**src/rtl/id_ex_stage_pkg.sv**
```systemverilog
`default_nettype none
// ============================================================================
// Module      : id_ex_stage_pkg
// Description : Shared core types for the ID/EX stage: forward-select
//               encoding, the EX control bundle and the forwarding rule.
// Revision    : 1.0 - initial release
// ============================================================================
package id_ex_stage_pkg;

    localparam int C_REG_ADDR_W = 5;

    // Source selected for one ALU operand after hazard resolution
    typedef enum logic [1:0] {
        FWD_REG = 2'd0,
        FWD_MEM = 2'd1,
        FWD_WB  = 2'd2
    } fwd_sel_e;

    // Control fields carried through the EX register
    typedef struct packed {
        logic [2:0] funct3;
        logic       funct7_6;
        logic       branch;
        logic       useF7;
        logic       useRegAdd;
        logic       selPc;
        logic       selImm;
        logic       regWrite;
        logic       memRead;
        logic       memWrite;
    } ex_ctrl_t;

    // Youngest producer wins; x0 is hard-wired zero and never forwarded
    function automatic fwd_sel_e fwd_select(
        input logic                    mem_we,
        input logic [C_REG_ADDR_W-1:0] mem_rd,
        input logic                    wb_we,
        input logic [C_REG_ADDR_W-1:0] wb_rd,
        input logic [C_REG_ADDR_W-1:0] rs
    );
        if (mem_we && (mem_rd != '0) && (mem_rd == rs)) begin
            return FWD_MEM;
        end else if (wb_we && (wb_rd != '0) && (wb_rd == rs)) begin
            return FWD_WB;
        end
        return FWD_REG;
    endfunction

endpackage
`default_nettype wire

```
**src/rtl/id_ex_stage_if.sv**
```systemverilog
`default_nettype none
// ============================================================================
// Module      : id_ex_if
// Description : Bundle of decode inputs, forwarding inputs, redirect and
//               ALU-side outputs of the ID/EX stage.
// Revision    : 1.0 - initial release
// ============================================================================
interface id_ex_if #(
    parameter int XLEN = 32
);

    // Decode side
    logic            id_valid;
    logic [XLEN-1:0] id_pc;
    logic [4:0]      id_rs1;
    logic [4:0]      id_rs2;
    logic [4:0]      id_rd;
    logic [XLEN-1:0] id_rs1_data;
    logic [XLEN-1:0] id_rs2_data;
    logic [XLEN-1:0] id_imm;
    logic [2:0]      id_funct3;
    logic            id_funct7_6;
    logic            id_branch;
    logic            id_useF7;
    logic            id_useRegAdd;
    logic            id_selPc;
    logic            id_selImm;
    logic            id_regWrite;
    logic            id_memRead;
    logic            id_memWrite;

    // Forwarding sources
    logic [4:0]      mem_rd;
    logic            mem_regWrite;
    logic [XLEN-1:0] mem_result;
    logic [4:0]      wb_rd;
    logic            wb_regWrite;
    logic [XLEN-1:0] wb_result;

    // Redirect / hazard
    logic            flush;
    logic            stall;

    // ALU side
    logic [XLEN-1:0] srcA;
    logic [XLEN-1:0] srcB;
    logic [2:0]      funct3;
    logic            funct7_6;
    logic            branch;
    logic            useF7;
    logic            useRegAdd;

    // Pass-through to later stages
    logic            ex_valid;
    logic [XLEN-1:0] ex_pc;
    logic [4:0]      ex_rd;
    logic            ex_regWrite;
    logic            ex_memRead;
    logic            ex_memWrite;
    logic [XLEN-1:0] ex_storeData;

    modport master (
        output id_valid, id_pc, id_rs1, id_rs2, id_rd,
               id_rs1_data, id_rs2_data, id_imm, id_funct3, id_funct7_6,
               id_branch, id_useF7, id_useRegAdd, id_selPc, id_selImm,
               id_regWrite, id_memRead, id_memWrite,
               mem_rd, mem_regWrite, mem_result,
               wb_rd, wb_regWrite, wb_result, flush,
        input  stall, srcA, srcB, funct3, funct7_6, branch, useF7, useRegAdd,
               ex_valid, ex_pc, ex_rd, ex_regWrite, ex_memRead, ex_memWrite,
               ex_storeData
    );

    modport slave (
        input  id_valid, id_pc, id_rs1, id_rs2, id_rd,
               id_rs1_data, id_rs2_data, id_imm, id_funct3, id_funct7_6,
               id_branch, id_useF7, id_useRegAdd, id_selPc, id_selImm,
               id_regWrite, id_memRead, id_memWrite,
               mem_rd, mem_regWrite, mem_result,
               wb_rd, wb_regWrite, wb_result, flush,
        output stall, srcA, srcB, funct3, funct7_6, branch, useF7, useRegAdd,
               ex_valid, ex_pc, ex_rd, ex_regWrite, ex_memRead, ex_memWrite,
               ex_storeData
    );

endinterface
`default_nettype wire

```
**src/rtl/id_ex_stage_fwd_mux.sv**
```systemverilog
`default_nettype none
// ============================================================================
// Module      : fwd_mux
// Description : Operand bypass for one source register: picks EX/MEM result,
//               MEM/WB result or the registered register-file value.
// Revision    : 1.0 - initial release
// ============================================================================
module fwd_mux
    import id_ex_stage_pkg::*;
#(
    parameter int XLEN = 32
) (
    input  wire logic [4:0]      i_rs,
    input  wire logic [XLEN-1:0] i_reg_data,
    input  wire logic [4:0]      i_mem_rd,
    input  wire logic            i_mem_regWrite,
    input  wire logic [XLEN-1:0] i_mem_result,
    input  wire logic [4:0]      i_wb_rd,
    input  wire logic            i_wb_regWrite,
    input  wire logic [XLEN-1:0] i_wb_result,
    output logic      [XLEN-1:0] o_data
);

    fwd_sel_e w_sel;

    assign w_sel = fwd_select(i_mem_regWrite, i_mem_rd, i_wb_regWrite, i_wb_rd, i_rs);

    // Operand select driven by the priority rule in the package
    always_comb begin
        o_data = i_reg_data;
        case (w_sel)
            FWD_MEM: o_data = i_mem_result;
            FWD_WB:  o_data = i_wb_result;
            default: o_data = i_reg_data;
        endcase
    end

endmodule
`default_nettype wire

```
**src/rtl/id_ex_stage.sv**
```systemverilog
`default_nettype none
// ============================================================================
// Module      : id_ex_stage
// Description : ID/EX pipeline register with load-use stall detection,
//               redirect flush and two-level operand forwarding.
// Revision    : 1.0 - initial release
// ============================================================================
module id_ex_stage
    import id_ex_stage_pkg::*;
#(
    parameter int XLEN = 32
) (
    input wire logic clk,
    input wire logic rst,
    id_ex_if.slave   bus
);

    // EX register
    logic            r_valid;
    logic [XLEN-1:0] r_pc;
    logic [4:0]      r_rs1;
    logic [4:0]      r_rs2;
    logic [4:0]      r_rd;
    logic [XLEN-1:0] r_rs1_data;
    logic [XLEN-1:0] r_rs2_data;
    logic [XLEN-1:0] r_imm;
    ex_ctrl_t        r_ctrl;

    logic            w_hazard;
    logic            w_stall;
    logic            w_bubble;
    ex_ctrl_t        w_next_ctrl;
    logic [XLEN-1:0] w_fwd_a;
    logic [XLEN-1:0] w_fwd_b;

    // Load in EX whose destination is read by the instruction in ID
    assign w_hazard = bus.id_valid && r_valid && r_ctrl.memRead && (r_rd != 5'd0) &&
                      ((r_rd == bus.id_rs1) || (r_rd == bus.id_rs2));

    // A redirect kills the dependent instruction anyway, so never stall on it;
    // reset likewise suppresses the stall so no extra cycle leaks out of it.
    assign w_stall  = w_hazard && !bus.flush && !rst;
    assign w_bubble = bus.flush || w_stall || !bus.id_valid;

    // Next control bundle: decode fields, with side-effecting controls killed on a bubble
    always_comb begin
        w_next_ctrl           = '0;
        w_next_ctrl.funct3    = bus.id_funct3;
        w_next_ctrl.funct7_6  = bus.id_funct7_6;
        w_next_ctrl.branch    = bus.id_branch;
        w_next_ctrl.useF7     = bus.id_useF7;
        w_next_ctrl.useRegAdd = bus.id_useRegAdd;
        w_next_ctrl.selPc     = bus.id_selPc;
        w_next_ctrl.selImm    = bus.id_selImm;
        w_next_ctrl.regWrite  = bus.id_regWrite;
        w_next_ctrl.memRead   = bus.id_memRead;
        w_next_ctrl.memWrite  = bus.id_memWrite;
        if (w_bubble) begin
            w_next_ctrl.branch   = 1'b0;
            w_next_ctrl.regWrite = 1'b0;
            w_next_ctrl.memRead  = 1'b0;
            w_next_ctrl.memWrite = 1'b0;
        end
    end

    // EX register update; reset outranks flush and stall
    always_ff @(posedge clk) begin
        if (rst) begin
            r_valid    <= 1'b0;
            r_pc       <= '0;
            r_rs1      <= '0;
            r_rs2      <= '0;
            r_rd       <= '0;
            r_rs1_data <= '0;
            r_rs2_data <= '0;
            r_imm      <= '0;
            r_ctrl     <= '0;
        end else begin
            r_valid    <= bus.id_valid && !w_bubble;
            r_pc       <= bus.id_pc;
            r_rs1      <= bus.id_rs1;
            r_rs2      <= bus.id_rs2;
            r_rd       <= bus.id_rd;
            r_rs1_data <= bus.id_rs1_data;
            r_rs2_data <= bus.id_rs2_data;
            r_imm      <= bus.id_imm;
            r_ctrl     <= w_next_ctrl;
        end
    end

    fwd_mux #(.XLEN(XLEN)) u_fwd_a (
        .i_rs           (r_rs1),
        .i_reg_data     (r_rs1_data),
        .i_mem_rd       (bus.mem_rd),
        .i_mem_regWrite (bus.mem_regWrite),
        .i_mem_result   (bus.mem_result),
        .i_wb_rd        (bus.wb_rd),
        .i_wb_regWrite  (bus.wb_regWrite),
        .i_wb_result    (bus.wb_result),
        .o_data         (w_fwd_a)
    );

    fwd_mux #(.XLEN(XLEN)) u_fwd_b (
        .i_rs           (r_rs2),
        .i_reg_data     (r_rs2_data),
        .i_mem_rd       (bus.mem_rd),
        .i_mem_regWrite (bus.mem_regWrite),
        .i_mem_result   (bus.mem_result),
        .i_wb_rd        (bus.wb_rd),
        .i_wb_regWrite  (bus.wb_regWrite),
        .i_wb_result    (bus.wb_result),
        .o_data         (w_fwd_b)
    );

    assign bus.stall        = w_stall;
    assign bus.srcA         = r_ctrl.selPc  ? r_pc  : w_fwd_a;
    assign bus.srcB         = r_ctrl.selImm ? r_imm : w_fwd_b;
    assign bus.ex_storeData = w_fwd_b;

    assign bus.funct3       = r_ctrl.funct3;
    assign bus.funct7_6     = r_ctrl.funct7_6;
    assign bus.branch       = r_ctrl.branch;
    assign bus.useF7        = r_ctrl.useF7;
    assign bus.useRegAdd    = r_ctrl.useRegAdd;

    assign bus.ex_valid     = r_valid;
    assign bus.ex_pc        = r_pc;
    assign bus.ex_rd        = r_rd;
    assign bus.ex_regWrite  = r_ctrl.regWrite;
    assign bus.ex_memRead   = r_ctrl.memRead;
    assign bus.ex_memWrite  = r_ctrl.memWrite;

endmodule
`default_nettype wire

```
**src/flat_wrapper.sv**
```systemverilog
// flat-port wrapper written by rule: the top's interface ports become plain ports
module id_ex_stage_flat import id_ex_stage_pkg::*;
#(
    parameter int XLEN = 32
)
  (clk, rst, bus_id_valid, bus_id_pc, bus_id_rs1, bus_id_rs2, bus_id_rd, bus_id_rs1_data, bus_id_rs2_data, bus_id_imm, bus_id_funct3, bus_id_funct7_6, bus_id_branch, bus_id_useF7, bus_id_useRegAdd, bus_id_selPc, bus_id_selImm, bus_id_regWrite, bus_id_memRead, bus_id_memWrite, bus_mem_rd, bus_mem_regWrite, bus_mem_result, bus_wb_rd, bus_wb_regWrite, bus_wb_result, bus_flush, bus_stall, bus_srcA, bus_srcB, bus_funct3, bus_funct7_6, bus_branch, bus_useF7, bus_useRegAdd, bus_ex_valid, bus_ex_pc, bus_ex_rd, bus_ex_regWrite, bus_ex_memRead, bus_ex_memWrite, bus_ex_storeData);
  id_ex_if #(.XLEN(XLEN)) bus_i ();
  input wire logic clk;
  input wire logic rst;
  input wire logic [$bits(bus_i.id_valid)-1:0] bus_id_valid;
  input wire logic [$bits(bus_i.id_pc)-1:0] bus_id_pc;
  input wire logic [$bits(bus_i.id_rs1)-1:0] bus_id_rs1;
  input wire logic [$bits(bus_i.id_rs2)-1:0] bus_id_rs2;
  input wire logic [$bits(bus_i.id_rd)-1:0] bus_id_rd;
  input wire logic [$bits(bus_i.id_rs1_data)-1:0] bus_id_rs1_data;
  input wire logic [$bits(bus_i.id_rs2_data)-1:0] bus_id_rs2_data;
  input wire logic [$bits(bus_i.id_imm)-1:0] bus_id_imm;
  input wire logic [$bits(bus_i.id_funct3)-1:0] bus_id_funct3;
  input wire logic [$bits(bus_i.id_funct7_6)-1:0] bus_id_funct7_6;
  input wire logic [$bits(bus_i.id_branch)-1:0] bus_id_branch;
  input wire logic [$bits(bus_i.id_useF7)-1:0] bus_id_useF7;
  input wire logic [$bits(bus_i.id_useRegAdd)-1:0] bus_id_useRegAdd;
  input wire logic [$bits(bus_i.id_selPc)-1:0] bus_id_selPc;
  input wire logic [$bits(bus_i.id_selImm)-1:0] bus_id_selImm;
  input wire logic [$bits(bus_i.id_regWrite)-1:0] bus_id_regWrite;
  input wire logic [$bits(bus_i.id_memRead)-1:0] bus_id_memRead;
  input wire logic [$bits(bus_i.id_memWrite)-1:0] bus_id_memWrite;
  input wire logic [$bits(bus_i.mem_rd)-1:0] bus_mem_rd;
  input wire logic [$bits(bus_i.mem_regWrite)-1:0] bus_mem_regWrite;
  input wire logic [$bits(bus_i.mem_result)-1:0] bus_mem_result;
  input wire logic [$bits(bus_i.wb_rd)-1:0] bus_wb_rd;
  input wire logic [$bits(bus_i.wb_regWrite)-1:0] bus_wb_regWrite;
  input wire logic [$bits(bus_i.wb_result)-1:0] bus_wb_result;
  input wire logic [$bits(bus_i.flush)-1:0] bus_flush;
  output wire logic [$bits(bus_i.stall)-1:0] bus_stall;
  output wire logic [$bits(bus_i.srcA)-1:0] bus_srcA;
  output wire logic [$bits(bus_i.srcB)-1:0] bus_srcB;
  output wire logic [$bits(bus_i.funct3)-1:0] bus_funct3;
  output wire logic [$bits(bus_i.funct7_6)-1:0] bus_funct7_6;
  output wire logic [$bits(bus_i.branch)-1:0] bus_branch;
  output wire logic [$bits(bus_i.useF7)-1:0] bus_useF7;
  output wire logic [$bits(bus_i.useRegAdd)-1:0] bus_useRegAdd;
  output wire logic [$bits(bus_i.ex_valid)-1:0] bus_ex_valid;
  output wire logic [$bits(bus_i.ex_pc)-1:0] bus_ex_pc;
  output wire logic [$bits(bus_i.ex_rd)-1:0] bus_ex_rd;
  output wire logic [$bits(bus_i.ex_regWrite)-1:0] bus_ex_regWrite;
  output wire logic [$bits(bus_i.ex_memRead)-1:0] bus_ex_memRead;
  output wire logic [$bits(bus_i.ex_memWrite)-1:0] bus_ex_memWrite;
  output wire logic [$bits(bus_i.ex_storeData)-1:0] bus_ex_storeData;
  assign bus_i.id_valid = bus_id_valid;
  assign bus_i.id_pc = bus_id_pc;
  assign bus_i.id_rs1 = bus_id_rs1;
  assign bus_i.id_rs2 = bus_id_rs2;
  assign bus_i.id_rd = bus_id_rd;
  assign bus_i.id_rs1_data = bus_id_rs1_data;
  assign bus_i.id_rs2_data = bus_id_rs2_data;
  assign bus_i.id_imm = bus_id_imm;
  assign bus_i.id_funct3 = bus_id_funct3;
  assign bus_i.id_funct7_6 = bus_id_funct7_6;
  assign bus_i.id_branch = bus_id_branch;
  assign bus_i.id_useF7 = bus_id_useF7;
  assign bus_i.id_useRegAdd = bus_id_useRegAdd;
  assign bus_i.id_selPc = bus_id_selPc;
  assign bus_i.id_selImm = bus_id_selImm;
  assign bus_i.id_regWrite = bus_id_regWrite;
  assign bus_i.id_memRead = bus_id_memRead;
  assign bus_i.id_memWrite = bus_id_memWrite;
  assign bus_i.mem_rd = bus_mem_rd;
  assign bus_i.mem_regWrite = bus_mem_regWrite;
  assign bus_i.mem_result = bus_mem_result;
  assign bus_i.wb_rd = bus_wb_rd;
  assign bus_i.wb_regWrite = bus_wb_regWrite;
  assign bus_i.wb_result = bus_wb_result;
  assign bus_i.flush = bus_flush;
  assign bus_stall = bus_i.stall;
  assign bus_srcA = bus_i.srcA;
  assign bus_srcB = bus_i.srcB;
  assign bus_funct3 = bus_i.funct3;
  assign bus_funct7_6 = bus_i.funct7_6;
  assign bus_branch = bus_i.branch;
  assign bus_useF7 = bus_i.useF7;
  assign bus_useRegAdd = bus_i.useRegAdd;
  assign bus_ex_valid = bus_i.ex_valid;
  assign bus_ex_pc = bus_i.ex_pc;
  assign bus_ex_rd = bus_i.ex_rd;
  assign bus_ex_regWrite = bus_i.ex_regWrite;
  assign bus_ex_memRead = bus_i.ex_memRead;
  assign bus_ex_memWrite = bus_i.ex_memWrite;
  assign bus_ex_storeData = bus_i.ex_storeData;
  id_ex_stage #(.XLEN(XLEN)) u_core (.clk(clk), .rst(rst), .bus(bus_i));
endmodule
```
**config.mk**
```make
export PLATFORM = ihp-sg13g2
export DESIGN_NAME = id_ex_stage_flat
export DESIGN_NICKNAME = d
export VERILOG_FILES = /design/src/rtl/id_ex_stage_pkg.sv /design/src/rtl/id_ex_stage_if.sv /design/src/rtl/id_ex_stage_fwd_mux.sv /design/src/rtl/id_ex_stage.sv /design/src/flat_wrapper.sv
export SDC_FILE = /design/constraint.sdc
export NUM_CORES = 1
export LEC_CHECK = 0
export BUFFER_PORTS_ARGS = -buffer_cell sg13g2_buf_2
export CORE_MARGIN = 22
export CORE_UTILIZATION = 28
export DETAILED_ROUTE_END_ITERATION = 12
export PLACE_DENSITY = 0.57
export RECOVER_POWER = 100
export SETUP_SLACK_MARGIN = 0.3
export SYNTH_ARGS = -nofsm -noshare
export SYNTH_HDL_FRONTEND = slang
export SYNTH_SLANG_ARGS = --single-unit
export TNS_END_PERCENT = 5
```
**constraint.sdc**
```tcl
create_clock -name clk -period 1.2 [get_ports clk]
set_input_delay 0.18 -clock clk [delete_from_list [all_inputs] [get_ports clk]]
set_output_delay 0.18 -clock clk [all_outputs]
set_load 0.05 [all_outputs]
```
# Yosys cells after proc, flatten, opt, wreduce, memory -nomap -nowiden
# Index checks and enable logic that the tools add are counted.
[word_totals]
latchBits = 0
ff_bits = 156
rom_bits = 0
n_memories = 0
ramBits = 0
out_inout_bits = 145
input_bits = 235
elab_cells = 66
[op_classes]
eq_ne = 10
div = 0
n_lt_le_gt_ge = 0
n_shift = 0
bitwise = 0
n_mul = 0
muxes = 14
n_reduce_logical = 24
addsub = 0
[op_table]
columns = ["operator", "count"]
rows = [
  ["$pmux W32 S2", 2],
  ["$mux W32", 2],
  ["$eq A5 B5 Y1", 6],
  ["$reduce_bool A5 Y1", 3],
  ["$logic_and A1 B1 Y1", 13],
  ["$mux W2", 6],
  ["$eq A2 B1 Y1 const B", 2],
  ["$eq A2 B2 Y1 const B", 2],
  ["$logic_not A1 Y1", 4],
  ["$mux W1", 4],
  ["$logic_or A1 B1 Y1", 3],
  ["$reduce_or A2 Y1", 1],
]

# Logic depth before layout (Yosys ltp)
# Gate-level depths: netlist (run 1).
[logic_depth]
word_depth = 10
depth_mapped = 8
depth_no_buf = 5

# Cells and area by module
# A second synthesis (run 1) with hierarchy kept.
[hier_totals]
cells_unflattened = 613
area_unflattened_um2 = 14007.1
[modules_own_cells]
columns = ["mod", "seq_area_each_um2", "area_per_inst_um2", "cells_per_inst", "instances"]
rows = [
  ["id_ex_stage", 7642.3, 10704.9, 431, 1],
  ["fwd_mux", 0.0, 1651.1, 91, 2],
]

# Least setup slack after synthesis (run 1)
# No wires, ideal clock.
[synth_path]
kind = "reg2out"
start = "reg u_core.r_rd[2], in the netlist u_core.bus.ex_rd[2]"
end = "out bus_stall"
arrival_time_ns = 1.366
stages_incl_launch_ff = 5
path_buffers = 0
path_slack_ns = -0.346
required_time_ns = 1.020
path_cell_list = "dfrbpq_1 -> xor2_1 -> nor3_1 -> a22oi_1 -> nor4_1"
[synth_between]
elab_chain_cells = 5
elab_cells_between_ends = 8
classes_between = "eq/ne (2); reduce/logical (6)"
[synth_rtl]
columns = ["element", "line_no", "rtl"]
rows = [
  ["from (decl)", "id_ex_stage.sv:23", "logic [4:0] r_rd;"],
  ["from (signal assigned)", "id_ex_stage.sv:83", "r_rd <= bus.id_rd;"],
  ["$eq A5 B5 Y1 / $reduce_bool A5 Y1 (equally long branches)", "id_ex_stage.sv:38, id_ex_stage.sv:37", ""],
  ["$logic_or A1 B1 Y1 / $logic_and A1 B1 Y1 (equally long branches)", "id_ex_stage.sv:38, id_ex_stage.sv:37", ""],
  ["$logic_and A1 B1 Y1 (*)", "id_ex_stage.sv:37", "assign w_hazard = bus.id_valid && r_valid && r_ctrl.memRead && (r_rd != 5'd0) &&"],
  ["$logic_and A1 B1 Y1 (*) (2 in series)", "id_ex_stage.sv:42", "assign w_stall = w_hazard && !bus.flush && !rst;"],
  ["to (decl)", "flat_wrapper.sv:35", "output wire logic [$bits(bus_i.stall)-1:0] bus_stall;"],
]
# Mark *: on every way between the ends. The rest lies on a longest branch, timed or not.

# Worst setup path after layout (run 1)
[layout_path]
start = "reg u_core.r_rs2[4]"
end = "out bus_srcB[18]"
[layout_between]
elab_chain_cells = 8
elab_cells_between_ends = 12
classes_between = "eq/ne (4); mux (6); reduce/logical (2)"
[layout_rtl]
columns = ["element", "line_no", "rtl"]
rows = [
  ["from (decl)", "id_ex_stage.sv:22", "logic [4:0] r_rs2;"],
  ["from (signal assigned)", "id_ex_stage.sv:82", "r_rs2 <= bus.id_rs2;"],
  ["$eq A5 B5 Y1", "id_ex_stage_pkg.sv:43", "end else if (wb_we && (wb_rd != '0) && (wb_rd == rs)) begin"],
  ["$logic_and A1 B1 Y1", "id_ex_stage_pkg.sv:43", ""],
  ["$mux W1", "id_ex_stage_pkg.sv:43", ""],
  ["$mux W1", "id_ex_stage_pkg.sv:41", "if (mem_we && (mem_rd != '0) && (mem_rd == rs)) begin"],
  ["$mux W2 (*)", "id_ex_stage_pkg.sv:46", "return FWD_REG;"],
  ["$eq A2 B2 Y1 / $eq A2 B1 Y1 (equally long branches)", "id_ex_stage_fwd_mux.sv:31", "case (w_sel)"],
  ["$pmux W32 S2 (*)", "id_ex_stage_fwd_mux.sv:31", ""],
  ["$mux W32 (*)", "id_ex_stage.sv:117", "assign bus.srcB = r_ctrl.selImm ? r_imm : w_fwd_b;"],
  ["to (decl)", "flat_wrapper.sv:37", "output wire logic [$bits(bus_i.srcB)-1:0] bus_srcB;"],
]
# Marked as above.

==> results of run 1 <==
## worst reg2reg max path: stages, from the launching register on
cell and delay (ns):
dfrbpq_1 0.23, xor2_1 0.12, nor3_1 0.12, a22oi_1 0.13, o21ai_1 0.25, nor2_1 0.09
## cells by family after synthesis
group,count (synthesis),synth area share [%]
AND/OR/NAND/NOR,378,23.4
XOR/XNOR,27,2.59
flip-flops,156,50.4
AO/OA/AOI/OAI,199,13.6
buffers and inverters,154,9.99
other,1,0.0479
## registers in the layout, summed over array words and instances, names as in the netlist, 2 cells and up
| name | flops |
|---|---|
| u_core.r_rs1_data | 32 |
| u_core.bus.ex_pc | 32 |
| u_core.r_rs2 | 5 |
| u_core.bus.funct3 | 3 |
| u_core.r_ctrl | 2 |
| u_core.r_rs2_data | 32 |
| u_core.r_imm | 32 |
| u_core.r_rs1 | 5 |
| u_core.bus.ex_rd | 5 |
## per-layer routing
| metal | track usage, % | wire length (um) |
|---|---|---|
| Metal5 | 0 | 0 |
| Metal4 | 0.259 | 1370 |
| Metal3 | 15.5 | 25300 |
| Metal2 | 22.1 | 28500 |
## per-stage QoR
step                      setup WS [ns]  cell area [um2]
after CTS                        -0.686            26400
after detailed placement         -0.534            21000
after global routing             -0.843            26200
final                            -0.676            26200
after floorplan                  -0.335            16300
after global placement           -0.513            21000
## worst paths after layout
kind	startpoint	slack (ns)	endpoint	cells after the start
setup reg to reg	u_core.bus.ex_rd[2]	0.14	u_core.bus.ex_memWrite	5
setup / recovery	u_core.r_rs2[4]	-0.68	bus_srcB[18]	8
hold reg to reg	u_core.bus.ex_memRead	0.60	u_core.bus.ex_valid	4
hold / removal	bus_id_valid	0.16	u_core.bus.ex_regWrite	5
## cells in the final DEF, fill, tap and decap left out, drive strengths merged
| master | instances |
|---|---|
| a221oi | 34 |
| or2 | 2 |
| xor2 | 18 |
| o21ai | 66 |
| and2 | 36 |
| nand3 | 2 |
| nor2 | 41 |
| nand2 | 36 |
| dfrbpq | 156 |
| dlygate4sd3 | 155 |
| and3 | 32 |
| nand4 | 1 |
| tiehi | 156 |
| a22oi | 33 |
| nor3 | 67 |
| or4 | 2 |
| inv | 77 |
| and4 | 1 |
| a21oi | 66 |
| nor4 | 4 |
| nand2b | 1 |
| xnor2 | 9 |
| or3 | 1 |
| nor2b | 152 |
| buf | 633 |
## power by group through the flow
| stage | Clock (mW) | Combinational [mW] | Sequential (mW) |
|---|---|---|---|
| global placement | 0 | 2.23 | 7.41 |
| finish | 5.94 | 2.80 | 7.39 |
| global route | 6.29 | 2.97 | 7.40 |
| CTS | 6.06 | 2.81 | 7.39 |
| floorplan | 0 | 1.18 | 7.51 |
| detailed placement | 0 | 2.25 | 7.42 |
## area by class of cell
cell class	instances	area (um2)	share of cell area, %
clock buffer	49	1500	5.75
multi-input combinational	604	6100	23.3
sequential	156	7710	29.5
tie	156	1130	4.33
clock inverter	4	21.8	0.0832
timing repair buffer	739	9290	35.5
inverter	73	397	1.52
## repair_timing
| action | 4_1_cts | 5_1_grt |
|---|---|---|
| pin swaps | 76 | 33 |
| endpoints found under the setup margin | 145 | 148 |
| resized for setup | 226 | 73 |
| hold endpoints to repair | 155 | 0 |
| hold buffers | 155 | 0 |
| setup buffers | 4 | 2 |
==> results.md, run 1 <==
* Seq pwr share at approximately 46%
* Lkg Pwr at 1950 nW
* Core Region at 53,600 um2
* Setup ws final at -0.676 ns
* Tcrit/Tclk final at 156%
* Sequential area share after synthesis at 50.4%
* Synthesis-stage register bit count at 156
* Mapped Cells at 915
* DR iter-0 viols at about 430
* Distinct cells, synth at 34
* Post-synth top cells: 156 x dfrbpq_1, 151 x nor2b_1, 73 x inv_1
* Routed via count at 9,167
* Die area at 76,600 um2
* H-tree depth at 5
* Final hold viol count at 0
* RSZ-0062 raised after global routing: yes
* Hold WS at about 0.16 ns
* Row count at between 60 and 70
* Minimum clock period at 1.88 ns
* Failing checks: max-fanout violations, negative setup slack
* Syn avg cell area at 16.6 um2
* Switching power at 3.51 mW
* Skew final at 0.00313 ns
* Ys flop type: dfrbpq_1
* CP arrival at 1.70 ns
* Power Total at ~16 mW
* TritonCTS clock tree: built
* Remaining global-route overflow at 0
* Largest stage delay, worst path at about 0.21 ns
* Share of layout cells above drive strength 1 at a little under a third
* ANT nets after route at 0
* Critical Path End Type: primary output
* Root Driver: buf_8
* FILL cells at 3,127
* Final setup viols at slightly below 100
* GPL Wtd Cong at 0.629
* Syn. warnings at 1
* DRC at 0
* Clk pwr share at 36.8%
* Worst Hold Class: input pin to flip-flop
* Final wirelength at ~55 mm
* Starting Density at about 28%
* Clock latency on the worst-skew pair at 0.37 ns
* Fmax at 533 MHz
* Largest net degree at the start of global routing at 17
* First-pass GRT wire length at between 70 and 80 mm
* Setup CP Type: flip-flop to primary output
* IO Port Bufs at ~380
* Slew @ Worst Pin at 0.259 ns
* Area contributors post-synth: dfrbpq_1 50%, nor2b_1 9.0%, o21ai_1 4.0%
* Post-layout nets at slightly above 2,000
* Fin cells at ~1,800
* Int Power at 12.6 mW
* PD cells at 617 nW/um2
* Critical path peak fanout at 6
* Yosys top cell by area: dfrbpq_1
* Pins over their fanout limit at 1
* Outcome: finished with violations
* Vias in the first global route at between 9,000 and 10,000
* Relative slew slack at 89.7%
* Synthesized area at 15,200 um2
* Max-Cap Viols at 0
* Initial antenna violation count at 0
* Diodes inserted at 0
* CTS sink cnt at 156
* Mean number of vias per cell at 5.15
* Cells after DPL at 1,567
* Post-Route Utilization at about half
* CP cell instances: xnor2_1, nand3_1, nor2_2, buf_8, buf_2, a22oi_1, a221oi_1, buf_4
* CP top delay family: buffers and inverters
* Tot GR Track Use at 9.29%
* Die W at 277 um
* Element type at the critical path start: flip-flop
* Required time of the critical path at 1.02 ns
* Post-synth top area share at 50.4%
* CP max stage cell: a221oi_1
* Maximum VDD drop at 0.0139 V
* Count leader, synth: dfrbpq_1
* DR pass1 iterations at 4
* Avg WL per Cell at 31.0 um
* Num tapcells at 0
* Clk buf depth at 3
* Buf+Inv Stages, Crit Path at 3
* HPWL Detailed at about 43 mm
* Die height at 277 um
* Number of buffers created by CTS at 49
* Clock Pin Slew Worst Setup and Hold Paths at 0.03 ns
* Sw frac at between 20% and 30%
* Comb power frac at 17.4%
* IO Pins at 380
* Area growth from synthesis to layout at 72.5%
* Final Slew Violations at 0
* TNS Setup at -56.09 ns
(Power assumes the default switching activity.)
==> run 2, diff against run 1 <==
--- a/config.mk
+++ b/config.mk
@@ -8,6 +8,7 @@
 export BUFFER_PORTS_ARGS = -buffer_cell sg13g2_buf_2
 export CORE_MARGIN = 22
 export CORE_UTILIZATION = 28
+export CTS_BUF_LIST = sg13g2_buf_4
 export DETAILED_ROUTE_END_ITERATION = 12
 export PLACE_DENSITY = 0.57
 export RECOVER_POWER = 100
==> constraint.sdc (replaced) <==
create_clock -name clk -period 1.2 [get_ports clk]
set_input_delay 0.18 -clock clk [delete_from_list [all_inputs] [get_ports clk]]
set_output_delay 0.18 -clock clk [all_outputs]
set_load 0.005 [all_outputs]
==> run 2 against run 1 <==
Compared with the run above: the flow still finishes with violations (max-fanout violations, negative setup slack); non-clock buffer count decreased by 20; critical path depth grew 1; power fell by 23%; clock skew hardly changed; clock power is 50% lower; final cell count is 1.1% lower; wire length is 2.4% lower; via count decreased by 2.1%; first-iteration DRC count is 20% higher; register-to-register slack got worse by 0.04 ns; combinational power down 26%; cell area shrank 5.0%; largest power group unchanged; highest routed layer unchanged.
==> results.md, run 2 (synthesis results as in run 1) <==
* DR iter-0 viols at 512 (+20%)
* Final setup viols at 97 (unchanged)
* RSZ-0062 raised after global routing: yes
* DR pass1 iterations at 4 (unchanged)
* Root Driver: buf_4
* Post-layout nets at 1,994 (-0.99%)
* Outcome: finished with violations
* Element type at the critical path start: flip-flop
* CP max stage cell: dfrbpq_2
* H-tree depth at 5 (unchanged)
* CP top delay family: buffers and inverters
* Critical path peak fanout at 5 (-1)
* Critical Path End Type: primary output
* Failing checks: max-fanout violations, negative setup slack
* Final Slew Violations at 0 (unchanged)
* Final hold viol count at 0 (unchanged)
* Tcrit/Tclk final at 161% (+5.2 points)
* Mean number of vias per cell at 5.10 (-1.0%)
* ANT nets after route at 0 (unchanged)
* Setup CP Type: flip-flop to primary output
* Remaining global-route overflow at 0 (unchanged)
* Routed wl Metal3 at 24.8 mm (-2.0%)
* Setup ws final at -0.738 ns (-0.0621 ns)
* Tot GR Track Use at 9.04% (-0.25 points)
* Vias in the first global route at 9,456 (-1.4%)
* Slew @ Worst Pin at 0.276 ns (+0.0165 ns)
* Required time of the critical path at 1.02 ns (about the same)
* Relative slew slack at 89.0% (-0.66 points)
* TNS Setup at -57.32 ns (-1.23 ns)
* First-pass GRT wire length at 75.7 mm (-2.9%)
* Clock latency on the worst-skew pair at 0.40 ns (+0.03 ns)
* Placed inst area at 20,800 um2 (-0.86%)
* CP arrival at 1.76 ns (+0.06 ns)
* Design Area, Final at 24,900 um2 (-5.0%)
* Routed via count at 8,973 (-2.1%)
* CTS sink cnt at 156 (unchanged)
* TritonCTS clock tree: built
* Maximum VDD drop at 0.00814 V (-41%)
* DRC at 0 (unchanged)
* Top Metal Used: Metal4
* Die area at 76,600 um2 (unchanged)
* Area growth from synthesis to layout at 64.0%
* Minimum clock period at 1.94 ns (+0.0621 ns)
* Die height at 277 um (unchanged)
* Max-Cap Viols at 0 (unchanged)
* Routed wl Metal4 at 1.09 mm (-21%)
* GPL Wtd Cong at 0.624 (-0.89%)
* Diodes inserted at 0 (unchanged)
* Number of buffers created by CTS at 49 (unchanged)
* Largest net degree at the start of global routing at 17 (unchanged)
* IO Pins at 380 (unchanged)
* Lkg Pwr at 2000 nW (+2.5%)
* Pins over their fanout limit at 1 (unchanged)
* Clock Pin Slew Worst Setup and Hold Paths at 0.04 ns (about the same)
* Worst Hold Class: input pin to flip-flop
* Starting Density at 28.3% (unchanged)
* Most common cell after layout, fill and taps aside: buf_2
* Row count at 61 (unchanged)
* IO Port Bufs at 379 (unchanged)
* Metal2 WL at 28.0 mm (-2.0%)
* Skew final at 0.00344 ns (+0.000308 ns)
* Die W at 277 um (unchanged)
* Clk buf depth at 3 (unchanged)
* Buf+Inv Stages, Crit Path at 4 (+1)
* Num tapcells at 0 (unchanged)
* Initial antenna violation count at 0 (unchanged)
* Post-Route Utilization at 46.4% (-2.4 points)
* Final wirelength at 53.8 mm (-2.4%)
* Share of layout cells above drive strength 1 at 31.5% (+0.35 points)
* Largest stage delay, worst path at 0.20 ns (about the same)
* PD cells at 498 nW/um2 (-19%)
* Fmax at 516 MHz (-3.2%)
* Core Region at 53,600 um2 (unchanged)
* Commonest non-fill, non-tap cells in the layout: 358 x buf_2, 156 x tiehi, 155 x dlygate4sd3_1, 151 x nor2b_1, 148 x dfrbpq_1
* Avg WL per Cell at 30.6 um (-1.3%)
* CP cell instances: xor2_1, nor3_2, nand4_1, buf_4, nor2b_2, buf_8, buf_16, a221oi_1, buf_2
* HPWL Detailed at 42.8 mm (-0.50%)
run 2: area by class of cell:
| type | instances | area [um2] |
|---|---|---|
| Clock buffer | 49 | 711 |
| Clock inverter | 4 | 21.8 |
| Fill cell | 3190 | 28700 |
| Inverter | 73 | 397 |
| Multi-Input combinational cell | 604 | 6170 |
| Sequential cell | 156 | 7660 |
| Tie cell | 156 | 1130 |
| Timing Repair Buffer | 719 | 8770 |
run 2: worst register-to-register path: cells and delay by family, from the launching register on:
family                    cells  stage delay [ns]
DFF                           1             0.25
xor gates and xnor gates      1             0.12
AOI/OAI and AO/OA             2             0.40
and+or+nand+nor               2             0.21
run 2: through the flow:
stage                     std cells  hold slack [ns]  power [mW]  setup slack, ns
after floorplan                1070            0.264        8.12           0.0624
after global placement         1547            0.328        9.03           -0.449
after detailed placement       1549            0.329        9.04           -0.513
after CTS                      1761           0.0778        12.4           -0.786
after global routing           1761            0.122        12.9           -0.940
final                          1761            0.144        12.4           -0.738
run 2: where the power goes:
part           switching [mW]  total [mW]  internal [mW]
sequential             0.0774        7.34           7.27
clock                    1.47        2.98           1.50
combinational           0.873        2.07           1.19
total                    2.42        12.4           9.96
run 2: repair_timing:
item | CTS | global route
hold buffers | 155 | 0
resized for setup | 88 | 51
cloned | 0 | 0
hold endpoints to repair | 155 | 0
endpoints found under the setup margin | 119 | 150
pin swaps | 63 | 14
setup buffers | 4 | 0
run 2: path summary, 6_finish.rpt:
check / startpoint / endpoint / slack, ns / cells past startpoint
max: u_core.r_rs2[1] / bus_srcB[1] / -0.74 / 9
max reg2reg: u_core.bus.ex_rd[4] / u_core.bus.branch / 0.10 / 5
min reg2reg: u_core.bus.ex_memRead / u_core.bus.ex_valid / 0.62 / 4
min: bus_id_valid / u_core.bus.ex_valid / 0.14 / 5
run 2: routing by layer:
layer   vias up  global-route usage, %
Metal1     4726                      -
Metal5        -                      0
Metal3      177                   15.1
Metal4        0                 0.0451
Metal2     4070                   21.6
==> run 3, diff against run 2 <==
--- a/config.mk
+++ b/config.mk
@@ -5,12 +5,13 @@
 export SDC_FILE = /design/constraint.sdc
 export NUM_CORES = 1
 export LEC_CHECK = 0
+export ABC_AREA = 1
 export BUFFER_PORTS_ARGS = -buffer_cell sg13g2_buf_2
 export CORE_MARGIN = 22
-export CORE_UTILIZATION = 28
+export CORE_UTILIZATION = 51
 export CTS_BUF_LIST = sg13g2_buf_4
 export DETAILED_ROUTE_END_ITERATION = 12
-export PLACE_DENSITY = 0.57
+export PLACE_DENSITY = 0.91
 export RECOVER_POWER = 100
 export SETUP_SLACK_MARGIN = 0.3
 export SYNTH_ARGS = -nofsm -noshare
==> run 3 against run 2 <==
Compared with the run above: the flow still finishes with violations (max-fanout violations, negative setup slack); area after synthesis shrank 1.0%; cell area shrank 2.8%; synthesized cell count rose by 3.6%; non-clock buffer count down 31; via count increased by 17%; clock skew up 0.011 ns; die area decreased by 39%; critical path depth rose by 3; maximum frequency shrank 3.5%; combinational power hardly changed; critical endpoint unchanged; largest power group unchanged.
==> results.md, run 3 <==
* Slew @ Worst Pin at 0.287 ns (+0.0109 ns)
* Final setup viols at 97 (unchanged)
* Outcome: finished with violations
* HPWL Detailed at 38.3 mm (-10%)
* CTS sink cnt at 156 (unchanged)
* Critical path peak fanout at 8 (+3)
* Failing checks: max-fanout violations, negative setup slack
* Simple-gate portion of the synthesized area at 40.3% (+17 points)
* RSZ-0062 raised after global routing: yes
* Initial antenna violation count at 0 (unchanged)
* Post-synth top cells: 242 x nor2b_1, 167 x nand3_1, 156 x dfrbpq_1
* Distinct cells, synth at 26 (-24%)
* Skew final at 0.0143 ns (+0.0108 ns)
* Element type at the critical path start: flip-flop
* Maximum VDD drop at 0.00930 V (+14%)
* Count leader, synth: nor2b_1
* Synthesized area at 15,000 um2 (-1.0%)
* Diodes inserted at 0 (unchanged)
* Largest family of logic cells by synthesized area: simple AND/OR/NAND/NOR gates
* Clock Pin Slew Worst Setup and Hold Paths at 0.06 ns (+0.02 ns)
* Avg WL per Cell at 35.6 um (+17%)
* Depth of the worst register-to-register path at 7 (+2)
* Most common cell after layout, fill and taps aside: buf_2
* IO Port Bufs at 379 (unchanged)
* Mapped Cells at 948 (+3.6%)
* CP arrival at 1.83 ns (+0.07 ns)
* Clock latency on the worst-skew pair at 0.41 ns (about the same)
* TritonCTS clock tree: built
* Flop2flop setup slack at 0.07 ns (-0.03 ns)
* Clk buf depth at 3 (unchanged)
* Area growth from synthesis to layout at 61.0%
* Minimum clock period at 2.01 ns (+0.0699 ns)
* Syn. warnings at 1 (unchanged)
* Required time of the critical path at 1.02 ns (about the same)
* Commonest non-fill, non-tap cells in the layout: 346 x buf_2, 239 x nor2b_1, 167 x nand3_1, 157 x dlygate4sd3_1, 156 x tiehi
* Area contributors post-synth: dfrbpq_1 51%, nor2b_1 15%, nand3_1 10%
* H-tree depth at 5 (unchanged)
* Remaining global-route overflow at 0 (unchanged)
* Ys flop type: dfrbpq_1
* Routed wl Metal3 at 23.6 mm (-4.8%)
* CP cell instances: buf_1, xnor2_1, nor2b_2, nand3_1, buf_8, buf_8, buf_8, nand3_1, nand3_1, nand2_1, nand2_1, buf_2
* Vias in the first global route at 9,820 (+3.8%)
* DRC at 0 (unchanged)
* XOR/XNOR Fraction of Synth Area at 2.61% (+0.026 points)
* Metal2 WL at 29.7 mm (+6.1%)
* Post-layout nets at 2,008 (+0.70%)
* Die height at 216 um (-22%)
* Num tapcells at 0 (unchanged)
* Post-synth top area share at 50.9% (+0.51 points)
* Relative slew slack at 88.6% (-0.43 points)
* Reg2reg start: u_core.bus.ex_rd[2]
* PD cells at 515 nW/um2 (+3.3%)
* Final hold viol count at 0 (unchanged)
* Routed wl Metal4 at 9.87 mm (+810%)
* Fmax at 498 MHz (-3.5%)
* Core Region at 29,100 um2 (-46%)
* Number of buffers created by CTS at 49 (unchanged)
* Compound-Gate Fraction of Synth Area at 0.254% (-13 points)
* Root Driver: buf_4
* CP Launch Point: u_core.r_rs2[4]
* Share of layout cells above drive strength 1 at 32.2% (+0.71 points)
* Final Slew Violations at 0 (unchanged)
* Largest net degree at the start of global routing at 17 (unchanged)
* TNS Setup at -64.86 ns (-7.54 ns)
* Row count at 45 (-26%)
* Die W at 216 um (-22%)
* Post-synthesis mux area share at 0% (unchanged)
* Sequential area share after synthesis at 50.9% (+0.51 points)
* Mean number of vias per cell at 5.92 (+16%)
* First-pass GRT wire length at 83.0 mm (+9.6%)
* ANT nets after route at 0 (unchanged)
* Cells after DPL at 1,548 (-0.065%)
* Tcrit/Tclk final at 167% (+5.8 points)
* Routed via count at 10,506 (+17%)
* Starting Density at 51.5% (+23 points)
* Critical path capture point: bus_srcB[1]
* Critical Path End Type: primary output
* Die area at 46,500 um2 (-39%)
* Power Total at 12.4 mW (+0.44%)
* DR pass1 iterations at 5 (+1)
* FILL cells at 970 (-70%)
* Max-Cap Viols at 0 (unchanged)
* RR Endpoint: u_core.bus.ex_regWrite
* Worst Hold Class: input pin to flip-flop
* DR iter-0 viols at 1,222 (+140%)
* Largest stage delay, worst path at 0.19 ns (about the same)
* Yosys top cell by area: dfrbpq_1
* Syn avg cell area at 15.8 um2 (-4.5%)
* Fin cells at 1,775 (+0.80%)
* Tot GR Track Use at 16.8% (+7.7 points)
* IO Pins at 380 (unchanged)
* CP max stage cell: dfrbpq_1
* Synthesis-stage register bit count at 156 (unchanged)
* Setup ws final at -0.808 ns (-0.0699 ns)
* Lkg Pwr at 573 nW (-71%)
* Final wirelength at 63.3 mm (+18%)
* Pins over their fanout limit at 1 (unchanged)
* GPL Wtd Cong at 0.644 (+3.2%)
* Setup CP Type: flip-flop to primary output
-- run 3: cell types whose count changed in the layout (fill, tap and decap cells not counted), moves of 24 or more --
| cell | previous run | this run |
|---|---|---|
| nand3_1 | 2 | 167 |
| nor2b_1 | 151 | 239 |
| nand2_2 | 1 | 68 |
| o21ai_1 | 66 | 2 |
| inv_1 | 77 | 14 |
| a21oi_1 | 63 | 1 |
| nor2_1 | 31 | 90 |
| nand2_1 | 35 | 74 |
| nor3_1 | 40 | 3 |
| a221oi_1 | 34 | 0 |
| and2_1 | 35 | 1 |
| a22oi_1 | 33 | 1 |
| and3_1 | 31 | 0 |
| nor3_2 | 27 | 3 |
-- run 3: what timing repair did --
action                                  4_1_cts  5_1_grt
endpoints found under the setup margin      107      145
resized for setup                            35       57
setup buffers                                 4       13
hold endpoints to repair                    155        0
hold buffers                                157        0
pin swaps                                    15       17
-- run 3: routing by layer --
| layer | GRT usage [%] | part of all wire (%) |
|---|---|---|
| Metal3 | 21.6 | 37 |
| Metal5 | 0 | 0.21 |
| Metal2 | 43.6 | 47 |
| Metal4 | 5.07 | 16 |
-- run 3: worst min-delay path by stage --
| stage | endpoint | cells after the start | from |
|---|---|---|---|
| finish | u_core.bus.ex_memRead | 4 | bus_flush |
| global route | u_core.bus.ex_memRead | 4 | bus_flush |
| CTS | u_core.r_imm[0] | 3 | rst |
| detailed placement | u_core.r_imm[27] | 2 | bus_id_imm[27] |
| global placement | u_core.r_imm[27] | 2 | bus_id_imm[27] |
| floorplan | u_core.bus.branch | 1 | bus_id_branch |
-- run 3: cell type report --
cell class	count	area (um2)	area share, %
multi-input cells	711	6540	27.0
tie cells	156	1130	4.69
clock buffers	49	711	2.94
clock inverters	4	21.8	0.0901
flip-flops and latches	156	7650	31.7
repair buffers	688	8040	33.3
inverters	11	72.6	0.300
-- run 3: logic make-up (layout without fill, tap and decap cells) --
| kind of cell | Yosys count | after routing |
|---|---|---|
| AO/OA/AOI/OAI | 4 | 4 |
| XOR/XNOR | 27 | 27 |
| buffers and inverters | 80 | 752 |
| flip-flops | 156 | 156 |
| other | 1 | 156 |
| AND/OR/NAND/NOR | 680 | 680 |
-- run 3: power breakdown --
| part | total (mW) | switching (mW) | internal [mW] |
|---|---|---|---|
| combinational | 2.07 | 0.948 | 1.12 |
| clock | 3.02 | 1.52 | 1.51 |
| sequential | 7.35 | 0.0923 | 7.26 |
| total | 12.4 | 2.56 | 9.88 |
-- run 3: worst max-delay path: cells and delay by family, from the launching register on --
kind	cells	cell delay, ns
flops	1	0.19
simple gates	6	0.67
buf+inv	5	0.47
xor+xnor	1	0.10
-- run 3: through the flow --
stage                     hold slack (ns)  utilization (%)  area (um2)  setup slack [ns]
after floorplan                     0.270                -       16100            0.0520
after global placement              0.333             69.5       20300            -0.259
after detailed placement            0.333             69.5       20300            -0.308
after CTS                          0.0796             81.5       23800            -0.636
after global routing                0.105             82.9       24200            -0.926
final                               0.140             82.9       24200            -0.808
